**config.mk**
```make
export PLATFORM = asap7
export DESIGN_NAME = uart_rx_cmd_ctrl_flat
export DESIGN_NICKNAME = d
export VERILOG_FILES = /design/src/rtl/uart_rx_cmd_ctrl_if.sv /design/src/rtl/uart_rx_cmd_ctrl.sv /design/src/flat_wrapper.sv
export SDC_FILE = /design/constraint.sdc
export NUM_CORES = 1
export LEC_CHECK = 0
export ABC_AREA = 1
export BUFFER_PORTS_ARGS = -buffer_cell BUFx2_ASAP7_75t_R
export CAP_MARGIN = 5
export CORE_MARGIN = 3
export CORE_UTILIZATION = 45
export CORNER = WC
export CTS_CLUSTER_SIZE = 20
export DETAILED_ROUTE_END_ITERATION = 8
export PLACE_DENSITY = 0.66
export SKIP_CTS_REPAIR_TIMING = 1
export SYNTH_ARGS = -nofsm -noshare
export SYNTH_HDL_FRONTEND = slang
export SYNTH_SLANG_ARGS = --single-unit
```
**constraint.sdc**
```tcl
# times in ps, capacitances in fF
create_clock -name clk -period 435 [get_ports clk]
set_input_delay 0 -clock clk [delete_from_list [all_inputs] [get_ports clk]]
set_output_delay 0 -clock clk [all_outputs]
set_load 0.5 [all_outputs]
```
**src/rtl/uart_rx_cmd_ctrl_if.sv**
```systemverilog
// Handshake/bus bundle between the UART receiver, command sequencer and
// register file / ALU.
//   rx side : rx_p_data, rx_data_valid, parity_error, stop_error
//   rf side : rf_wr_en, rf_rd_en, rf_addr, rf_wr_data
//   alu side: alu_en, alu_fun
//   status  : busy, frame_err
// master drives the receive byte stream; slave is the sequencer.
interface uart_rx_cmd_ctrl_if #(
    parameter int DATA_WIDTH = 8,
    parameter int ADDR_WIDTH = 4
);
    logic [DATA_WIDTH-1:0] rx_p_data;
    logic                  rx_data_valid;
    logic                  parity_error;
    logic                  stop_error;

    logic                  rf_wr_en;
    logic                  rf_rd_en;
    logic [ADDR_WIDTH-1:0] rf_addr;
    logic [DATA_WIDTH-1:0] rf_wr_data;

    logic                  alu_en;
    logic [3:0]            alu_fun;

    logic                  busy;
    logic                  frame_err;

    modport master (
        output rx_p_data,
        output rx_data_valid,
        output parity_error,
        output stop_error,
        input  rf_wr_en,
        input  rf_rd_en,
        input  rf_addr,
        input  rf_wr_data,
        input  alu_en,
        input  alu_fun,
        input  busy,
        input  frame_err
    );

    modport slave (
        input  rx_p_data,
        input  rx_data_valid,
        input  parity_error,
        input  stop_error,
        output rf_wr_en,
        output rf_rd_en,
        output rf_addr,
        output rf_wr_data,
        output alu_en,
        output alu_fun,
        output busy,
        output frame_err
    );
endinterface

```
**src/rtl/uart_rx_cmd_ctrl.sv**
```systemverilog
// Command sequencer behind the UART receiver: assembles multi-byte command
// frames and issues single-cycle register-file and ALU strobes.
// Ports: clk, rst (sync, active-high), bus (uart_rx_cmd_ctrl_if.slave).
// Frames: AA addr data -> write | BB addr -> read |
//         CC opa opb fun -> two operand writes + ALU | DD fun -> ALU.
module uart_rx_cmd_ctrl #(
    parameter int DATA_WIDTH = 8,
    parameter int ADDR_WIDTH = 4,
    parameter int TIMEOUT    = 50000,
    parameter int OPA_ADDR   = 0,
    parameter int OPB_ADDR   = 1
) (
    input  logic                clk,
    input  logic                rst,
    uart_rx_cmd_ctrl_if.slave   bus
);

    typedef enum logic [2:0] {
        S_IDLE,
        S_WR_ADDR,
        S_WR_DATA,
        S_RD_ADDR,
        S_ALU_OPA,
        S_ALU_OPB,
        S_ALU_FUN
    } state_t;

    localparam logic [15:0] LP_TO_LAST = 16'(TIMEOUT - 1);

    localparam logic [DATA_WIDTH-1:0] LP_CMD_WR  = DATA_WIDTH'(8'hAA);
    localparam logic [DATA_WIDTH-1:0] LP_CMD_RD  = DATA_WIDTH'(8'hBB);
    localparam logic [DATA_WIDTH-1:0] LP_CMD_ALU = DATA_WIDTH'(8'hCC);
    localparam logic [DATA_WIDTH-1:0] LP_CMD_FUN = DATA_WIDTH'(8'hDD);

    localparam logic [ADDR_WIDTH-1:0] LP_OPA = ADDR_WIDTH'(OPA_ADDR);
    localparam logic [ADDR_WIDTH-1:0] LP_OPB = ADDR_WIDTH'(OPB_ADDR);

    state_t                r_state;
    logic [15:0]           r_to_cnt;
    logic [ADDR_WIDTH-1:0] r_wr_addr;

    logic                  r_wr_en;
    logic                  r_rd_en;
    logic [ADDR_WIDTH-1:0] r_addr;
    logic [DATA_WIDTH-1:0] r_wr_data;
    logic                  r_alu_en;
    logic [3:0]            r_alu_fun;
    logic                  r_busy;
    logic                  r_frame_err;

    logic                  w_line_err;
    logic                  w_accept;
    logic [DATA_WIDTH-1:0] w_byte;

    // A line error poisons the byte even when rx_data_valid is high.
    assign w_line_err = bus.parity_error | bus.stop_error;
    assign w_accept   = bus.rx_data_valid & ~w_line_err;
    assign w_byte     = bus.rx_p_data;

    always_ff @(posedge clk) begin
        if (rst) begin
            r_state     <= S_IDLE;
            r_to_cnt    <= '0;
            r_wr_addr   <= '0;
            r_wr_en     <= 1'b0;
            r_rd_en     <= 1'b0;
            r_addr      <= '0;
            r_wr_data   <= '0;
            r_alu_en    <= 1'b0;
            r_alu_fun   <= '0;
            r_busy      <= 1'b0;
            r_frame_err <= 1'b0;
        end else begin
            // Strobes are single-cycle; data fields hold their last value.
            r_wr_en     <= 1'b0;
            r_rd_en     <= 1'b0;
            r_alu_en    <= 1'b0;
            r_frame_err <= 1'b0;

            if (w_line_err) begin
                r_state     <= S_IDLE;
                r_busy      <= 1'b0;
                r_to_cnt    <= '0;
                r_frame_err <= 1'b1;
            end else if (w_accept) begin
                // An accepted byte beats a timeout landing on the same edge.
                r_to_cnt <= '0;
                unique case (r_state)
                    S_IDLE: begin
                        case (w_byte)
                            LP_CMD_WR: begin
                                r_state <= S_WR_ADDR;
                                r_busy  <= 1'b1;
                            end
                            LP_CMD_RD: begin
                                r_state <= S_RD_ADDR;
                                r_busy  <= 1'b1;
                            end
                            LP_CMD_ALU: begin
                                r_state <= S_ALU_OPA;
                                r_busy  <= 1'b1;
                            end
                            LP_CMD_FUN: begin
                                r_state <= S_ALU_FUN;
                                r_busy  <= 1'b1;
                            end
                            default: begin
                                r_frame_err <= 1'b1;
                            end
                        endcase
                    end
                    S_WR_ADDR: begin
                        r_wr_addr <= w_byte[ADDR_WIDTH-1:0];
                        r_state   <= S_WR_DATA;
                    end
                    S_WR_DATA: begin
                        r_wr_en   <= 1'b1;
                        r_addr    <= r_wr_addr;
                        r_wr_data <= w_byte;
                        r_state   <= S_IDLE;
                        r_busy    <= 1'b0;
                    end
                    S_RD_ADDR: begin
                        r_rd_en <= 1'b1;
                        r_addr  <= w_byte[ADDR_WIDTH-1:0];
                        r_state <= S_IDLE;
                        r_busy  <= 1'b0;
                    end
                    S_ALU_OPA: begin
                        r_wr_en   <= 1'b1;
                        r_addr    <= LP_OPA;
                        r_wr_data <= w_byte;
                        r_state   <= S_ALU_OPB;
                    end
                    S_ALU_OPB: begin
                        r_wr_en   <= 1'b1;
                        r_addr    <= LP_OPB;
                        r_wr_data <= w_byte;
                        r_state   <= S_ALU_FUN;
                    end
                    S_ALU_FUN: begin
                        r_alu_en  <= 1'b1;
                        r_alu_fun <= w_byte[3:0];
                        r_state   <= S_IDLE;
                        r_busy    <= 1'b0;
                    end
                    default: begin
                        r_state <= S_IDLE;
                        r_busy  <= 1'b0;
                    end
                endcase
            end else if (r_state == S_IDLE) begin
                r_to_cnt <= '0;
            end else if (r_to_cnt == LP_TO_LAST) begin
                // Frame stalled: the sender went quiet mid-frame.
                r_state     <= S_IDLE;
                r_busy      <= 1'b0;
                r_to_cnt    <= '0;
                r_frame_err <= 1'b1;
            end else begin
                r_to_cnt <= r_to_cnt + 16'd1;
            end
        end
    end

    assign bus.rf_wr_en   = r_wr_en;
    assign bus.rf_rd_en   = r_rd_en;
    assign bus.rf_addr    = r_addr;
    assign bus.rf_wr_data = r_wr_data;
    assign bus.alu_en     = r_alu_en;
    assign bus.alu_fun    = r_alu_fun;
    assign bus.busy       = r_busy;
    assign bus.frame_err  = r_frame_err;

endmodule
```
**src/flat_wrapper.sv**
```systemverilog
// flat-port wrapper written by rule: the top's interface ports become plain ports
module uart_rx_cmd_ctrl_flat 
#(
    parameter int DATA_WIDTH = 8,
    parameter int ADDR_WIDTH = 4,
    parameter int TIMEOUT    = 50000,
    parameter int OPA_ADDR   = 0,
    parameter int OPB_ADDR   = 1
)
  (clk, rst, bus_rx_p_data, bus_rx_data_valid, bus_parity_error, bus_stop_error, bus_rf_wr_en, bus_rf_rd_en, bus_rf_addr, bus_rf_wr_data, bus_alu_en, bus_alu_fun, bus_busy, bus_frame_err);
  uart_rx_cmd_ctrl_if #(.DATA_WIDTH(DATA_WIDTH), .ADDR_WIDTH(ADDR_WIDTH)) bus_i ();
  input  logic clk;
  input  logic rst;
  input wire logic [$bits(bus_i.rx_p_data)-1:0] bus_rx_p_data;
  input wire logic [$bits(bus_i.rx_data_valid)-1:0] bus_rx_data_valid;
  input wire logic [$bits(bus_i.parity_error)-1:0] bus_parity_error;
  input wire logic [$bits(bus_i.stop_error)-1:0] bus_stop_error;
  output wire logic [$bits(bus_i.rf_wr_en)-1:0] bus_rf_wr_en;
  output wire logic [$bits(bus_i.rf_rd_en)-1:0] bus_rf_rd_en;
  output wire logic [$bits(bus_i.rf_addr)-1:0] bus_rf_addr;
  output wire logic [$bits(bus_i.rf_wr_data)-1:0] bus_rf_wr_data;
  output wire logic [$bits(bus_i.alu_en)-1:0] bus_alu_en;
  output wire logic [$bits(bus_i.alu_fun)-1:0] bus_alu_fun;
  output wire logic [$bits(bus_i.busy)-1:0] bus_busy;
  output wire logic [$bits(bus_i.frame_err)-1:0] bus_frame_err;
  assign bus_i.rx_p_data = bus_rx_p_data;
  assign bus_i.rx_data_valid = bus_rx_data_valid;
  assign bus_i.parity_error = bus_parity_error;
  assign bus_i.stop_error = bus_stop_error;
  assign bus_rf_wr_en = bus_i.rf_wr_en;
  assign bus_rf_rd_en = bus_i.rf_rd_en;
  assign bus_rf_addr = bus_i.rf_addr;
  assign bus_rf_wr_data = bus_i.rf_wr_data;
  assign bus_alu_en = bus_i.alu_en;
  assign bus_alu_fun = bus_i.alu_fun;
  assign bus_busy = bus_i.busy;
  assign bus_frame_err = bus_i.frame_err;
  uart_rx_cmd_ctrl #(.DATA_WIDTH(DATA_WIDTH), .ADDR_WIDTH(ADDR_WIDTH), .TIMEOUT(TIMEOUT), .OPA_ADDR(OPA_ADDR), .OPB_ADDR(OPB_ADDR)) u_core (.clk(clk), .rst(rst), .bus(bus_i));
endmodule
```
==> impl_summary.txt <==
----------------------------------------------------
[Detailed routing]
  Routed wl M3 ... approximately 290 um
  Vias ... ~2300
  DR WL/cell ... around 1.5 um
  Antenna-violating nets left ... 0
  Detailed-routing wirelength on M2 ... about 240 um
  Detailed router's first-iteration violation count ... 21
  Via density per instance ... ~5.6
  Total wirelength of the detailed-routed design ... roughly 620 um
  Detailed-routing iteration count for the pre-antenna-repair pass ... 2
  DR DRC count ... 0
  Amount of wire on M4 after detailed routing ... between 50 and 60 um

[Setup path]
  Crit-path slowest cell ... DFFHQNx1_ASAP7_75t_R
  CP arrival ... 470 ps
  Crit-path leading delay family ... simple AND/OR/NAND/NOR gates
  Combined buffer and inverter count along the critical path ... 0
  Most repeated library cell on the critical path ... NOR2x1_ASAP7_75t_R
  Required time of the critical path ... between 400 and 500 ps
  Class of the most critical setup path ... reg2reg
  Critical Path Start Type ... register
  Maximum fanout along the worst path ... 6
  Cells along the critical path ... NOR2x2 > NAND2x1 > NOR2x1 > NAND2x2 > NOR2x1 > NAND2x1 > XOR2x2 > NOR2x1
  Crit. End Element ... register
  Crit path largest cell delay ... around 110 ps

[Die]
  Area of the core ... ~73 um2
  Die Wd ... 14.7 um
  Initial core utilization ... between 40% and 50%
  Die outline height ... approximately 15 um
  # IOs ... 34
  Die ar. ... ~220 um2
  Cell Rows ... 31

[Pwr]
  Sequential share of power ... between 50% and 60%
  Leakage power figure ... 542 nW
  Internal cell power ... around 0.13 mW
  Switching power share of the total ... between 20% and 30%
  Logic gate share of total power ... under 10%
  Clock network fraction of total power ... between 30% and 40%
  Pwr per Cell Area ... 4140 nW/um2
  Net Switching ... between 0.03 and 0.04 mW
  Max VDD drop ... between 0.0015 and 0.002 V
  Total power consumption of the routed design ... 0.169 mW

[Outcome]
  Run status ... finished clean

[STA]
  Final number of setup-violating endpoints ... 0
  Final hold violation count ... 0
  Worst-margin pin slew ... ~140 ps
  Slew Limit Fails ... 0
  Crit share post-route ... slightly above 90%
  Setup repair after global routing missed its margin ... false
  Fin Setup TNS ... 0 ps
  Fmax ... 2.47 GHz
  Smallest hold slack ... just under 7 ps
  Slew Limit Headroom ... a little under three fifths
  Fin crit period ... 405 ps
  Least setup slack across all paths after layout ... around 30 ps
  Worst clock skew ... between 9 and 10 ps

[Synthesis]
  Sequential cell area fraction in the yosys report ... between 30% and 40%
  Number of flip-flops and latches in the synthesized netlist ... between 40 and 50
  Average cell area after synthesis ... approximately 0.12 um2
  Fraction of synthesis flops using an asynchronous set or reset pin ... 0%
  Distinct cell type count of the synthesized netlist ... 29
  Number of warnings reported in the yosys synthesis log ... 1
  Top flip-flop cell by instance count after synthesis ... DFFHQNx1_ASAP7_75t_R
  Syn Std Cell Area ... 34.3 um2
  Count of mapped cells out of synthesis ... ~290
  Number of nets in the synthesized netlist ... 300

[Hold path]
  Min-delay worst type ... in2reg

[Cells and area]
  Footprint of the multi-input gates ... 17.9 um2
  Final core area utilization ... between 50% and 60%
  Fraction of final layout cells with drive strength greater than 1 ... 33.1%
  Post-layout instance area ... 40.9 um2
  Register Area ... between 10 and 15 um2
  Number of nets in the finished design ... about 360
  Layout area overhead ... 19.4%
  Diode insertion count for antenna repair ... 0
  Total of fill cells in the finished design ... ~400
  Number of standard cells in the final layout excluding fillers ... around 410

[Placement]
  Count of input and output buffers ... 33
  Pre-CTS setup slack ... approximately 40 ps
  Instance area after placement ... about 38 um2
  Number of instances in the placed design ... roughly 370
  Half-perimeter wire length of the detailed placement result ... a little under 500 um
  RePlAce Congestion ... 0.566

[Clocking]
  Maximum number of buffers from clock root to sink ... 2
  Cell at the root of the clock tree ... BUFx2_ASAP7_75t_R
  Clock-pin transition on the worst setup and hold timing paths ... roughly 73 ps
  Clock insertion delay at the later pin of the skew report ... 86 ps
  Clock net sink count ... 44
  Total clock buffers created by CTS ... 5
  CTS tree ... done
  Htree depth ... 2

[GRT]
  Global-route usage over all layers ... 3.38%
  Largest net degree at the start of global routing ... 18
  First-pass GRT wire length ... roughly 940 um
  GRT overflow ... 0
  Vias in the first global route ... between 2000 and 2500

[Job]
  Number of maximum-capacitance violations ... 0

----------------------------------------------------
area by class of cell:
cell class | instances | area share [%]
Multi-Input combinational cell | 178 | 43.8
Sequential cell | 44 | 31.4
Timing Repair Buffer | 70 | 12.5
Inverter | 50 | 5.52
Tap cell | 62 | 4.42
Clock buffer | 6 | 1.96
Clock inverter | 2 | 0.463
kinds of logic after synthesis:
group / after synthesis / share of synthesized area, %
xor gates and xnor gates: 3 / 1.40
DFF: 44 / 37.4
and+or+nand+nor: 120 / 31.7
AOI/OAI and AO/OA: 55 / 19.2
buffers and inverters: 65 / 10.3
sequential cells by signal, indices dropped and copies added, names as in the netlist:
| register | cells |
|---|---|
| u_core.r_to_cnt | 16 |
| u_core.r_state | 3 |
| u_core.bus.frame_err | 1 |
| u_core.bus.rf_wr_data | 8 |
| u_core.bus.rf_addr | 4 |
| u_core.r_wr_addr | 4 |
| u_core.bus.alu_fun | 4 |
| u_core.bus.alu_en | 1 |
| u_core.bus.rf_wr_en | 1 |
| u_core.bus.busy | 1 |
| u_core.bus.rf_rd_en | 1 |
cells in the mapped netlist (2+ instances only):
cell                  count  area, um2
OA211x2_ASAP7_75t_R       8      0.933
OR3x1_ASAP7_75t_R         5      0.437
AOI21x1_ASAP7_75t_R      16       1.87
AO21x1_ASAP7_75t_R        4      0.350
DFFHQNx1_ASAP7_75t_R     44       12.8
INVx1_ASAP7_75t_R        48       2.10
AND3x1_ASAP7_75t_R       17       1.49
XOR2x2_ASAP7_75t_R        2      0.321
NOR2x1_ASAP7_75t_R       36       3.15
OAI22x1_ASAP7_75t_R       3      0.437
NAND2x1_ASAP7_75t_R      43       3.76
OAI21x1_ASAP7_75t_R      10       1.17
AOI211x1_ASAP7_75t_R      5      0.875
AND2x2_ASAP7_75t_R       10      0.875
OR2x2_ASAP7_75t_R         2      0.175
NOR2x2_ASAP7_75t_R        2      0.292
BUFx3_ASAP7_75t_R         2      0.175
OA21x2_ASAP7_75t_R        7      0.714
BUFx2_ASAP7_75t_R        11      0.802
NAND2x2_ASAP7_75t_R       2      0.292
BUFx6f_ASAP7_75t_R        2      0.292
power by group through the flow:
stage / registers (mW) / clock network (mW) / logic (mW)
detailed placement: 0.0979 / 0 / 0.00871
finish: 0.0939 / 0.0635 / 0.0119
global route: 0.0940 / 0.0668 / 0.0125
floorplan: 0.0979 / 0 / 0.00546
CTS: 0.0939 / 0.0641 / 0.00872
global placement: 0.0979 / 0 / 0.00868
cells in the final DEF, fill, tap and decap left out:
| cell | synthesis | final |
|---|---|---|
| AOI211x1_ASAP7_75t_R | 5 | 5 |
| INVx1_ASAP7_75t_R | 48 | 48 |
| OR2x2_ASAP7_75t_R | 2 | 2 |
| AO22x1_ASAP7_75t_R | 1 | 1 |
| BUFx2_ASAP7_75t_R | 11 | 74 |
| AO21x1_ASAP7_75t_R | 4 | 4 |
| AND3x1_ASAP7_75t_R | 17 | 17 |
| NAND2x2_ASAP7_75t_R | 2 | 2 |
| AND4x1_ASAP7_75t_R | 1 | 1 |
| AO21x2_ASAP7_75t_R | 1 | 1 |
| OA211x2_ASAP7_75t_R | 8 | 8 |
| OA21x2_ASAP7_75t_R | 7 | 7 |
| INVx6_ASAP7_75t_R | 0 | 1 |
| OR4x1_ASAP7_75t_R | 1 | 1 |
| OAI22x1_ASAP7_75t_R | 3 | 3 |
| AOI21x1_ASAP7_75t_R | 16 | 16 |
| OR3x1_ASAP7_75t_R | 5 | 5 |
| XNOR2x2_ASAP7_75t_R | 1 | 1 |
| BUFx24_ASAP7_75t_R | 0 | 1 |
| NOR2x2_ASAP7_75t_R | 2 | 2 |
| XOR2x2_ASAP7_75t_R | 2 | 2 |
| INVx5_ASAP7_75t_R | 1 | 1 |
| INVx2_ASAP7_75t_R | 1 | 1 |
| OAI21x1_ASAP7_75t_R | 10 | 10 |
| INVx3_ASAP7_75t_R | 0 | 1 |
| BUFx3_ASAP7_75t_R | 2 | 1 |
| DFFHQNx1_ASAP7_75t_R | 44 | 44 |
| NOR2x1_ASAP7_75t_R | 36 | 36 |
| NAND2x1_ASAP7_75t_R | 43 | 43 |
| AND2x2_ASAP7_75t_R | 10 | 10 |
| AND2x6_ASAP7_75t_R | 1 | 1 |
per-layer routing:
layer  share of wire (%)  track usage [%]  vias up
M1                     -                -     1017
M2                    38             6.80     1176
M3                    47             6.42       85
M4                   8.3             1.58       25
M5                   6.1             1.74        0
M6                     0                0        0
M7                     0                0        -
worst paths after layout:
path | start | endpoint | slack [ps] | depth (start not counted)
min | bus_rx_p_data[0] | u_core.bus.alu_fun[0] | 7 | 5
max reg2reg | u_core.r_to_cnt[0] | u_core.r_to_cnt[15] | 30 | 8
min reg2reg | u_core.bus.rf_addr[3] | u_core.bus.rf_addr[3] | 77 | 1
max | u_core.r_to_cnt[0] | u_core.r_to_cnt[15] | 30 | 8
tightest hold or removal path: stages:
cell	delay (ps)
BUFx2_ASAP7_75t_R	23
BUFx2_ASAP7_75t_R	32
BUFx2_ASAP7_75t_R	34
INVx1_ASAP7_75t_R	17
AOI211x1_ASAP7_75t_R	22
No activity file was read; power rests on OpenSTA's default activity.
